File: config.mk
export PLATFORM = asap7
export DESIGN_NAME = operand_fetch_stage
export DESIGN_NICKNAME = d
export VERILOG_FILES = /design/src/rtl/cpu_pkg.sv /design/src/rtl/hazard_detect.sv /design/src/rtl/operand_fetch_stage.sv
export SDC_FILE = /design/constraint.sdc
export NUM_CORES = 1
export LEC_CHECK = 0
export ABC_AREA = 1
export BUFFER_PORTS_ARGS = -buffer_cell BUFx2_ASAP7_75t_R
export CORE_ASPECT_RATIO = 0.6
export CORE_MARGIN = 0.75
export CORE_UTILIZATION = 48
export CORNER = BC
export CTS_BUF_LIST = BUFx4_ASAP7_75t_R BUFx8_ASAP7_75t_R BUFx16f_ASAP7_75t_R
export DETAILED_ROUTE_END_ITERATION = 8
export GPL_ROUTABILITY_DRIVEN = 0
export GPL_TIMING_DRIVEN = 0
export PLACE_DENSITY = 0.86
export SLEW_MARGIN = 20
export SYNTH_ARGS = -nofsm -noshare
export SYNTH_HDL_FRONTEND = slang
export SYNTH_HIERARCHICAL = 1
export SYNTH_MINIMUM_KEEP_SIZE = 0
export SYNTH_SLANG_ARGS = --single-unit
File: constraint.sdc
# times in ps, capacitances in fF
create_clock -name clk -period 260 [get_ports clk]
set_clock_uncertainty 5 [all_clocks]
set_input_delay 52 -clock clk [delete_from_list [all_inputs] [get_ports clk]]
set_output_delay 52 -clock clk [all_outputs]
set_load 2 [all_outputs]
File: src/rtl/cpu_pkg.sv
// Shared CPU types: control bundle, ALU opcodes, zero-register index and
// the operand-fetch FSM state encoding.
package cpu_pkg;

  typedef enum logic [2:0] {
    AluAdd   = 3'd0,
    AluSub   = 3'd1,
    AluAnd   = 3'd2,
    AluOrr   = 3'd3,
    AluEor   = 3'd4,
    AluPassB = 3'd5,
    AluLsl   = 3'd6,
    AluLsr   = 3'd7
  } alu_op_e;

  typedef struct packed {
    logic    reg_write;
    logic    mem_read;
    logic    mem_write;
    logic    alu_src;
    alu_op_e alu_op;
  } ctrl_t;

  localparam logic [4:0] XZR_IDX  = 5'd31;
  localparam ctrl_t      CTRL_NOP = '0;

  typedef enum logic [0:0] {
    StRun    = 1'b0,
    StBubble = 1'b1
  } of_state_e;

  // True when a load's destination feeds the given source register.
  function automatic logic load_dep(input logic [4:0] ld_rd, input logic [4:0] src,
                                    input logic [4:0] zero_idx);
    return (ld_rd != zero_idx) && (ld_rd == src);
  endfunction

endpackage

File: src/rtl/hazard_detect.sv
// Combinational load-use detector: an in-flight load in EX whose destination
// is read by the instruction currently in decode.
module hazard_detect
  import cpu_pkg::*;
#(
  parameter logic [4:0] XZR = XZR_IDX
) (
  input  logic       ex_valid_i,
  input  logic       ex_mem_read_i,
  input  logic [4:0] ex_rd_i,
  input  logic       id_valid_i,
  input  logic [4:0] id_rn_i,
  input  logic [4:0] id_rm_i,
  output logic       hazard_o
);

  logic ex_is_load;
  logic src_match;

  always_comb begin
    ex_is_load = ex_valid_i && ex_mem_read_i;
    src_match  = load_dep(ex_rd_i, id_rn_i, XZR) || load_dep(ex_rd_i, id_rm_i, XZR);
    hazard_o   = ex_is_load && id_valid_i && src_match;
  end

endmodule

File: src/rtl/operand_fetch_stage.sv
// Operand fetch / ID->EX pipeline register with bypass muxing and a
// one-cycle load-use stall FSM. Define STALL_COUNT_EN to add stall_count.
module operand_fetch_stage
  import cpu_pkg::*;
#(
  parameter int unsigned DATA_W = 64,
  parameter logic [4:0]  XZR    = XZR_IDX
) (
  input  logic              clk,
  input  logic              reset_n,
  input  logic              id_valid,
  input  logic [4:0]        id_rn,
  input  logic [4:0]        id_rm,
  input  logic [4:0]        id_rd,
  input  logic [DATA_W-1:0] id_rdata1,
  input  logic [DATA_W-1:0] id_rdata2,
  input  logic [DATA_W-1:0] id_imm,
  input  ctrl_t             id_ctrl,
  input  logic              forward1,
  input  logic              forward2,
  input  logic [DATA_W-1:0] forward_data1,
  input  logic [DATA_W-1:0] forward_data2,
  input  logic              flush,
  output logic              ex_valid,
  output logic [4:0]        ex_rd,
  output logic [DATA_W-1:0] ex_opA,
  output logic [DATA_W-1:0] ex_opB,
  output logic [DATA_W-1:0] ex_store_data,
  output ctrl_t             ex_ctrl,
  output logic              stall
`ifdef STALL_COUNT_EN
  ,
  output logic [31:0]       stall_count
`endif
);

  of_state_e         state_q, state_d;
  logic              hazard;
  logic              bubble;

  logic              ex_valid_q, ex_valid_d;
  logic [4:0]        ex_rd_q, ex_rd_d;
  logic [DATA_W-1:0] ex_opa_q, ex_opa_d;
  logic [DATA_W-1:0] ex_opb_q, ex_opb_d;
  logic [DATA_W-1:0] ex_store_q, ex_store_d;
  ctrl_t             ex_ctrl_q, ex_ctrl_d;

  logic [DATA_W-1:0] op_a;
  logic [DATA_W-1:0] raw_b;

  hazard_detect #(
    .XZR (XZR)
  ) u_hazard_detect (
    .ex_valid_i    (ex_valid_q),
    .ex_mem_read_i (ex_ctrl_q.mem_read),
    .ex_rd_i       (ex_rd_q),
    .id_valid_i    (id_valid),
    .id_rn_i       (id_rn),
    .id_rm_i       (id_rm),
    .hazard_o      (hazard)
  );

  // Flush wins over stall; BUBBLE always returns to RUN after one cycle.
  always_comb begin
    state_d = state_q;
    stall   = 1'b0;
    unique case (state_q)
      StRun: begin
        if (hazard && !flush) begin
          stall   = 1'b1;
          state_d = StBubble;
        end
      end
      StBubble: state_d = StRun;
      default:  state_d = StRun;
    endcase
  end

  always_comb begin
    op_a  = forward1 ? forward_data1 : id_rdata1;
    raw_b = forward2 ? forward_data2 : id_rdata2;
  end

  // Data fields load unconditionally; only valid/ctrl are forced on a bubble.
  always_comb begin
    bubble     = flush || !id_valid || stall;
    ex_valid_d = !bubble;
    ex_ctrl_d  = bubble ? CTRL_NOP : id_ctrl;
    ex_rd_d    = id_rd;
    ex_opa_d   = op_a;
    ex_opb_d   = id_ctrl.alu_src ? id_imm : raw_b;
    ex_store_d = raw_b;
  end

  always_ff @(posedge clk or negedge reset_n) begin
    if (!reset_n) begin
      state_q    <= StRun;
      ex_valid_q <= 1'b0;
      ex_rd_q    <= '0;
      ex_opa_q   <= '0;
      ex_opb_q   <= '0;
      ex_store_q <= '0;
      ex_ctrl_q  <= CTRL_NOP;
    end else begin
      state_q    <= state_d;
      ex_valid_q <= ex_valid_d;
      ex_rd_q    <= ex_rd_d;
      ex_opa_q   <= ex_opa_d;
      ex_opb_q   <= ex_opb_d;
      ex_store_q <= ex_store_d;
      ex_ctrl_q  <= ex_ctrl_d;
    end
  end

  assign ex_valid      = ex_valid_q;
  assign ex_rd         = ex_rd_q;
  assign ex_opA        = ex_opa_q;
  assign ex_opB        = ex_opb_q;
  assign ex_store_data = ex_store_q;
  assign ex_ctrl       = ex_ctrl_q;

`ifdef STALL_COUNT_EN
  logic [31:0] stall_count_q, stall_count_d;

  always_comb begin
    stall_count_d = stall_count_q;
    if (stall && (stall_count_q != 32'hFFFF_FFFF)) begin
      stall_count_d = stall_count_q + 32'd1;
    end
  end

  always_ff @(posedge clk or negedge reset_n) begin
    if (!reset_n) begin
      stall_count_q <= '0;
    end else begin
      stall_count_q <= stall_count_d;
    end
  end

  assign stall_count = stall_count_q;
`endif

endmodule
* Yosys cells after proc, flatten, opt, wreduce, memory -nomap -nowiden
Index checks and enable logic that the tools add are counted.
** Cells by class
- Equality and inequality tests :: 3
- Multiplexer cells :: 7
- Bitwise gates (word level) :: 1
- Reductions and logical operators :: 12
** Operator list (number)
- $mux W64 :: 3
- $eq A5 B5 Y1 :: 2
- $mux W7 :: 1
- $logic_and A1 B1 Y1 :: 6
- $ne A5 B5 Y1 const B :: 1
- $logic_not A1 Y1 :: 3
- $logic_or A1 B1 Y1 :: 3
- $mux W1 :: 2
- $pmux W1 S2 :: 1
- $not A1 Y1 :: 1
** Word-level totals
- Flip-flop bits (word level) :: 206
- Input port bits :: 348
- Output and inout bits :: 206
- Logic and storage cells :: 34

* Longest topological paths before layout
Gate-level depths: netlist (run 1).
- Depth after elaboration :: 9
- Mapped depth :: 8
- Depth with buffers taken out :: 7

* Cells and area by module
Netlist (run 1), hierarchy kept.
** By module, submodules not included
- operand_fetch_stage :: instances 1, cells each 1115, area an instance 142.840 µm², seq. area each 78.090 µm²
- hazard_detect :: instances 1, cells each 21, area an instance 2.931 µm², seq. area each 0.000 µm²

* Worst setup path after synthesis (run 1)
No wires, ideal clock.
- Path kind :: register to output
- Start :: register ex_rd_q[1], in the netlist ex_rd[1]
- End :: output stall
- Data arrival time :: 164.8 ps
- Required time :: 203.0 ps
- Setup slack :: 38.2 ps
- Stages on the path, launching flop included :: 9
- Path buffers :: 1
- Cells stage by stage :: DFFASRHQNx1 > INVx1 > XOR2x1 > NOR2x1 > NAND3x1 > AOI21x1 > BUFx2 > NAND2x1 > NOR2x1
** Between the ends
- Longest elaborated chain between the ends :: 7
- Elaborated cells on any way between the ends :: 10
- Classes of those cells :: eq/ne: 3; mux: 2; reduce/logical: 5
** RTL lines
- from (decl) :: line operand_fetch_stage.sv:42 : logic [4:0] ex_rd_q, ex_rd_d;
- from (signal assigned) :: line operand_fetch_stage.sv:107 : ex_rd_q <= ex_rd_d;
- $ne A5 B5 Y1 or $eq A5 B5 Y1 (tied branches) :: line cpu_pkg.sv:35 : return (ld_rd != zero_idx) && (ld_rd == src);
- $logic_and A1 B1 Y1 :: line cpu_pkg.sv:35
- $logic_or A1 B1 Y1 * :: line hazard_detect.sv:22 : src_match = load_dep(ex_rd_i, id_rn_i, XZR) || load_dep(ex_rd_i, id_rm_i, XZR);
- $logic_and A1 B1 Y1 * :: line hazard_detect.sv:23 : hazard_o = ex_is_load && id_valid_i && src_match;
- via hazard :: line operand_fetch_stage.sv:38 : logic hazard;
- $logic_and A1 B1 Y1 * :: line operand_fetch_stage.sv:69 : if (hazard && !flush) begin
- $mux W1 * :: line operand_fetch_stage.sv:69
- $mux W1 * :: line operand_fetch_stage.sv:67 : unique case (state_q)
- to (decl) :: line operand_fetch_stage.sv:30 : output logic stall
The timed path passes the listed nets; every way through them passes the cells marked *.

* Worst setup path after layout (run 1)
Same ends and word-level chain as after synthesis.

==> impl_summary.log, run 1 <==
INFO  metric synth_comb_area_leader = simple AND/OR/NAND/NOR gates
INFO  metric antenna_cells = 0
INFO  metric dpl.hpwl = 3350 um
INFO  metric synth-xor-area-share = 1.18%
INFO  metric r2r_end = ex_ctrl[1]$_DFF_PN0_
INFO  metric worst_setup_hold_path_clk_slew = 15 ps
INFO  metric holdCritPathClass = in -> async
INFO  metric post_synth.cell_area_avg = 0.128 um^2
INFO  metric root_buffer = BUFx8
INFO  metric synth.top_cells.by_area = DFFASRHQNx1, INVx1, NAND2x1
INFO  metric num_rows = 49
INFO  metric status = complete, but fails checks
INFO  metric worst_slew_margin_rel = 57.6%
INFO  metric worstMarginPinSlew = 136 ps
INFO  metric post-synth-top-area-cell = DFFASRHQNx1
INFO  metric dieHeight = 15.0 um
INFO  metric inst_count_dp = 1994
INFO  metric grt_max_degree = 73
INFO  metric tritoncts_clock_tree = done
INFO  metric synthesis.yosys.warnings = 33
INFO  metric stdcell_count = 2161
INFO  metric power.density = 12700 mW/mm^2
INFO  metric synth_compound_gate_area_share = 9.94%
INFO  metric synthCells = 1136
INFO  metric route.antenna.remaining_nets = 0
INFO  metric timing.critical_path.arrival = 221 ps
INFO  metric multi_input_comb_area = 45.6 um^2
INFO  metric finalNetCount = 2405
INFO  metric worst_r2r_startpoint = ex_rd[4]$_DFF_PN0_
INFO  metric post-place-ws = 13.3 ps
INFO  metric clk-insertion-delay-late = 61 ps
INFO  metric drive_gt1_share = 40.6%
INFO  metric floorplan.io_pins = 554
INFO  metric fill_cells = 1318
INFO  metric vias_per_cell = 5.81
INFO  metric final_cell_mix = BUFx2, INVx1, DFFASRHQNx1, TIEHIx1, NAND2x1
INFO  metric grt_pass1_wl = 6420 um
INFO  metric grt.overflow.total = 0
INFO  metric cp_capture_type = output port
INFO  metric peakVddDrop = 0.00574 V
INFO  metric total_leakage_power = 103 nW
INFO  metric synthToLayoutAreaGrowth = 47.0%
INFO  metric final_min_period_over_clock_period = 107%
INFO  metric critical_path.slowest_cell = DFFASRHQNx1
INFO  metric track_usage = 14.1%
INFO  metric count_of_state_elements_after_synthesis = 206
INFO  metric synthSimpleGateAreaFrac = 20.1%
INFO  metric detailedRoute.firstPassIterationCount = 4
INFO  metric r2r.worst_path.cells = 7
INFO  metric setup_viol = 1
INFO  metric fin_hold_ws = 4.69 ps
INFO  metric max_cap_viol_count = 0
INFO  metric netlist_area_before_placement = 146 um^2
INFO  metric starting_utilization_of_the_core_area = 49.0%
INFO  metric post_synth_fa_ha_maj_area_fraction = 0%
INFO  metric critical_path.startpoint_type = flip-flop
INFO  metric critical_path_peak_fanout = 4
INFO  metric cell_family_contributing_the_most_delay_on_the_critical_path = simple AND/OR/NAND/NOR gates
INFO  metric yosysSeqAreaShare = 53.6%
INFO  metric totalWireLength = 4230 um
INFO  metric critical-path-max-stage-delay = 43 ps
INFO  metric floorplan.core_area = 297 um^2
INFO  metric layout_min_cycle_time = 278 ps
INFO  metric failed_checks = negative setup slack
INFO  metric layout.cells.most_common = BUFx2
INFO  metric vias = 12557
INFO  metric synth_cell_types = 18
INFO  metric worstSetupPathType = reg -> out
INFO  metric tritoncts.num_buffers = 12
INFO  metric slew_violations = 0
INFO  metric floorplan.die.width = 24.0 um
INFO  metric timing.critical_path.cells = INVx2 > XOR2x1 > NOR2x1 > NAND3x1 > AOI21x1 > NAND2x1 > NOR2x1 > BUFx3
INFO  metric critPathBufInv = 2
INFO  metric avgRoutedWirePerCell = 1.96 um
INFO  metric cp.required = 203 ps
INFO  metric cts_num_sinks = 206
INFO  metric finalHoldViolations = 0
INFO  metric buffer_ports.inserted = 553
INFO  metric final-seq-area = 78.1 um^2
INFO  metric r2r_slack = 88 ps
INFO  metric clock_tree.htree_level_count = 1
INFO  metric fin_util = 72.1%
INFO  metric max-clock-path-buffers = 3
INFO  metric crit_path_frequent_cell = NOR2x1
INFO  metric critical_path_depth = 8
INFO  metric setup-tns-final = -18.2 ps
INFO  metric die_area = 360 um^2
INFO  metric post-route-worst-setup-slack = -18.2 ps
INFO  metric remaining_drc_errors = 0
INFO  metric netlist.area_leader.share = 53.6%
INFO  metric vias_in_the_first_global_route = 12791
INFO  metric achievable-frequency = 3.60 GHz
INFO  metric setup.worst_path.start = ex_rd[1]$_DFF_PN0_
INFO  metric grt_setup_unrepaired = yes
INFO  metric drt_iter0_drc = 182
INFO  metric critPathCapture = stall
-- per-stage QoR --
step | cell area [um^2] | total power [W]
6_report | 214 | 0.00272
3_5_place_dp | 199 | 0.00179
2_1_floorplan | 155 | 0.00149
4_1_cts | 214 | 0.00272
3_3_place_gp | 198 | 0.00179
5_1_grt | 214 | 0.00279
-- worst min path at each step --
stage               depth (start not counted)  slack, ps              start              endpoint
finish                                      2          5            reset_n    ex_rd[2]$_DFF_PN0_
global route                                3          2  forward_data1[44]  ex_opA[44]$_DFF_PN0_
CTS                                         3          4              flush     state_q$_DFF_PN0_
detailed placement                          1         48           id_rd[1]    ex_rd[1]$_DFF_PN0_
global placement                            1         48           id_rd[1]    ex_rd[1]$_DFF_PN0_
floorplan                                   0         30            reset_n  ex_ctrl[0]$_DFF_PN0_
-- metal layers --
| layer | global-route usage [%] | wire length, um | vias to the layer above |
|---|---|---|---|
| M6 | 0 | 0 | 0 |
| M4 | 6.69 | 632 | 449 |
| M1 | - | - | 4734 |
| M7 | 0 | 0 | - |
| M5 | 7.70 | 444 | 2 |
| M2 | 27.3 | 1200 | 6211 |
| M3 | 28.2 | 1950 | 1161 |
-- cell families (layout without fill, tap and decap cells) --
group                  Yosys count  count (layout)
flip-flops                     206             206
XOR/XNOR                        10              10
buffers and inverters          449            1171
AND/OR/NAND/NOR                333             333
other                            1             206
AO/OA/AOI/OAI                  137             137
-- cell usage after synthesis --
cell and instances:
INVx1 405, DFFASRHQNx1 206, NAND2x1 194, NOR2x1 69
AND2x2 65, AO21x1 65, AOI21x1 65, BUFx3 15
BUFx2 14, BUFx6f 13, XOR2x1 8, AOI211x1 7
NAND3x1 3, AND3x1 2, XNOR2x2 2, INVx2 1
INVx3 1, TIEHIx1 1
-- layout make-up --
cell class	instances	share of cell area, %
well taps	98	1.33
multi-input cells	480	21.3
tie cells	206	4.20
repair buffers	703	24.2
clock inverters	2	0.191
inverters	407	8.36
plain buffers	41	1.94
flip-flops and latches	206	36.4
clock buffers	18	2.08
-- report_power, final --
| part | internal [W] | leakage [nW] | switching [W] |
|---|---|---|---|
| Sequential | 0.00107 | 24.6 | 0.0000288 |
| Combinational | 0.000340 | 73.9 | 0.000388 |
| Clock | 0.000478 | 4.48 | 0.000419 |
-- sequential cells by signal, summed over array words and instances (netlist names) --
register       cells
ex_ctrl            7
ex_opA            64
ex_rd              5
ex_valid           1
state_q            1
ex_store_data     64
ex_opB            64
-- what timing repair did --
| action | 4_1_cts | 5_1_grt |
|---|---|---|
| hold buffers | 147 | 0 |
| setup buffers | 1 | 0 |
| pin swaps | 4 | 0 |
| endpoints found under the hold margin | 154 | 0 |
| resized for setup | 6 | 0 |
| setup endpoints to repair | 1 | 1 |
(Power assumes the default switching activity.)
==> run 2: changes to the inputs <==
--- a/config.mk
+++ b/config.mk
@@ -15,7 +15,8 @@
 export DETAILED_ROUTE_END_ITERATION = 8
 export GPL_ROUTABILITY_DRIVEN = 0
 export GPL_TIMING_DRIVEN = 0
-export PLACE_DENSITY = 0.86
+export HOLD_SLACK_MARGIN = 2.0
+export PLACE_DENSITY_LB_ADDON = 0.05
 export SLEW_MARGIN = 20
 export SYNTH_ARGS = -nofsm -noshare
 export SYNTH_HDL_FRONTEND = slang
==> constraint.sdc (replaced) <==
# times in ps, capacitances in fF
create_clock -name clk -period 280 [get_ports clk]
set_clock_uncertainty 5 [all_clocks]
set_input_delay 56 -clock clk [delete_from_list [all_inputs] [get_ports clk]]
set_output_delay 56 -clock clk [all_outputs]
set_load 2 [all_outputs]
==> run 2 against run 1 <==
Against the previous run:
- the run now ends clean
- core utilization down 0.46 points
- final area fell by 0.63%
- largest cell class unchanged
- critical endpoint unchanged
- sequential cell count is the same
- final cell count shrank 0.60%
==> impl_summary.log, run 2 (synthesis gave the netlist of run 1 again) <==
INFO  metric status = finished clean
INFO  metric root_buffer = BUFx8
INFO  metric drt_iter0_drc = 196 (+7.7%)
INFO  metric die_area = 360 um^2 (unchanged)
INFO  metric synthToLayoutAreaGrowth = 46.1%
INFO  metric final_min_period_over_clock_period = 99.4%
INFO  metric worstSetupPathType = reg -> out
INFO  metric antenna_cells = 0 (unchanged)
INFO  metric worst_r2r_startpoint = ex_rd[1]$_DFF_PN0_
INFO  metric power.density = 11600 mW/mm^2 (-8.5%)
INFO  metric fin_area = 213 um^2 (-0.63%)
INFO  metric setup_viol = 0 (-1)
INFO  metric drive_gt1_share = 40.2% (-0.38 points)
INFO  metric max_cap_viol_count = 0 (unchanged)
INFO  metric critical_path.slowest_cell = DFFASRHQNx1
INFO  metric max-clock-path-buffers = 3 (unchanged)
INFO  metric crit_path_frequent_cell = NOR2x1
INFO  metric finalHoldViolations = 0 (unchanged)
INFO  metric worstMarginPinSlew = 173 ps (+37.4 ps)
INFO  metric grt_pass1_wl = 5970 um (-7.1%)
INFO  metric floorplan.die.width = 24.0 um (unchanged)
INFO  metric holdCritPathClass = in -> async
INFO  metric cp.required = 219 ps (+16 ps)
INFO  metric grt.overflow.total = 0 (unchanged)
INFO  metric totalWireLength = 3920 um (-7.4%)
INFO  metric r2r_end = ex_valid$_DFF_PN0_
INFO  metric clock_tree.htree_level_count = 1 (unchanged)
INFO  metric post_place_cell_area = 199 um^2 (unchanged)
INFO  metric slew_violations = 0 (unchanged)
INFO  metric cp_capture_type = output port
INFO  metric timing.critical_path.arrival = 217 ps (-4 ps)
INFO  metric final_cell_mix = BUFx2, INVx1, DFFASRHQNx1, TIEHIx1, NAND2x1
INFO  metric fin_hold_ws = 0.0545 ps (-4.64 ps)
INFO  metric total_leakage_power = 102 nW (-0.61%)
INFO  metric floorplan.io_pins = 554 (unchanged)
INFO  metric vias = 12025 (-4.2%)
INFO  metric critical-path-max-stage-delay = 42 ps (about the same)
INFO  metric peakVddDrop = 0.00504 V (-12%)
INFO  metric grt_max_degree = 75 (+2.7%)
INFO  metric vias_per_cell = 5.60 (-3.7%)
INFO  metric finalNetCount = 2393 (-0.50%)
INFO  metric dpl.hpwl = 3200 um (-4.4%)
INFO  metric tritoncts_clock_tree = done
INFO  metric num_rows = 49 (unchanged)
INFO  metric post-place-ws = 27.4 ps (+14.0 ps)
INFO  metric achievable-frequency = 3.59 GHz
INFO  metric worst_setup_hold_path_clk_slew = 15 ps (about the same)
INFO  metric route.antenna.remaining_nets = 0 (unchanged)
INFO  metric cts_num_sinks = 206 (unchanged)
INFO  metric grt_setup_unrepaired = yes
INFO  metric vias_in_the_first_global_route = 12020 (-6.0%)
INFO  metric clk-insertion-delay-late = 62 ps (about the same)
INFO  metric worst_slew_margin_rel = 45.9% (-12 points)
INFO  metric post-route-worst-setup-slack = 1.82 ps (+20.0 ps)
INFO  metric r2r.worst_path.cells = 8 (+1)
INFO  metric tritoncts.num_buffers = 12 (unchanged)
INFO  metric remaining_drc_errors = 0 (unchanged)
INFO  metric dieHeight = 15.0 um (unchanged)
INFO  metric starting_utilization_of_the_core_area = 49.0% (unchanged)
INFO  metric fill_cells = 1656 (+26%)
INFO  metric layout.cells.most_common = BUFx2
INFO  metric layout_min_cycle_time = 278 ps
INFO  metric timing.critical_path.cells = INVx2 > XOR2x1 > NOR2x1 > NAND3x1 > AOI21x1 > NAND2x1 > NOR2x1 > BUFx3
INFO  metric detailedRoute.firstPassIterationCount = 4 (unchanged)
INFO  metric critical_path.startpoint_type = flip-flop
INFO  metric avgRoutedWirePerCell = 1.82 um (-6.8%)
INFO  metric r2r_slack = 101 ps (+13 ps)
INFO  metric critical_path_peak_fanout = 4 (unchanged)
INFO  metric track_usage = 13.1% (-1.1 points)
INFO  metric buffer_ports.inserted = 553 (unchanged)
INFO  metric floorplan.core_area = 297 um^2 (unchanged)
run 2: cell count changes in the layout (fill, tap and decap cells not counted), sizes merged:
cell,change
INV,+3
CKINVDC,-1
BUF,-15
run 2: worst max path at each step:
stage                             from                  to  slack [ps]
detailed placement            id_rn[1]               stall          27
global placement               reset_n  ex_rd[0]$_DFF_PN0_         -60
finish              ex_rd[1]$_DFF_PN0_               stall           2
CTS                 ex_rd[2]$_DFF_PN0_               stall         0.1
floorplan           ex_rd[1]$_DFF_PN0_               stall          54
global route        ex_rd[1]$_DFF_PN0_               stall          -6
run 2: per-stage QoR:
| step | TNS (ps) | utilization, % | cells | power [W] |
|---|---|---|---|---|
| floorplan | 0 | - | 1341 | 0.00138 |
| global placement | -7719 | 66.6 | 1992 | 0.00166 |
| detailed placement | 0 | 66.8 | 1994 | 0.00166 |
| CTS | 0 | 71.3 | 2136 | 0.00248 |
| global route | -5.70 | 71.6 | 2148 | 0.00255 |
| finish | 0 | 71.6 | 2148 | 0.00248 |
run 2: power by group:
part	total, W	switching [W]	internal (W)
sequential	0.00102	0.0000260	0.000992
combinational	0.000664	0.000352	0.000312
clock	0.000794	0.000382	0.000412
run 2: cell type report:
| class | count | area (um^2) | area share (%) |
|---|---|---|---|
| Multi-Input combinational cell | 480 | 45.6 | 21.4 |
| Inverter | 407 | 17.9 | 8.42 |
| Sequential cell | 206 | 78.1 | 36.7 |
| Buffer | 41 | 4.16 | 1.95 |
| Clock inverter | 4 | 0.277 | 0.130 |
| Tap cell | 98 | 2.86 | 1.34 |
| Tie cell | 206 | 9.01 | 4.23 |
| Timing Repair Buffer | 691 | 51.0 | 23.9 |
| Clock buffer | 15 | 4.08 | 1.92 |
run 2: metal layers:
metal,up-vias,GRT usage (%),wire [um],part of all wire [%]
M5,4,7.85,423,11
M3,965,24.3,1690,43
M6,0,0.0873,2,0.051
M2,5935,26.2,1220,31
M4,410,6.80,582,15
M1,4711,-,-,-
M7,-,0,0,0
run 2: critical path, delay by kind of cell, from the launching register on:
family | cells | cell delay [ps]
buffers and inverters | 2 | 29
DFF | 1 | 42
xor gates and xnor gates | 1 | 18
AOI/OAI and AO/OA | 1 | 14
and+or+nand+nor | 4 | 52
run 2: repair_timing:
| action | 4_1_cts | 5_1_grt |
|---|---|---|
| setup buffers | 2 | 1 |
| pin swaps | 5 | 5 |
| setup endpoints to repair | 1 | 1 |
| gates resized for setup | 6 | 0 |
| hold buffers | 122 | 11 |
| hold endpoints to repair | 119 | 11 |
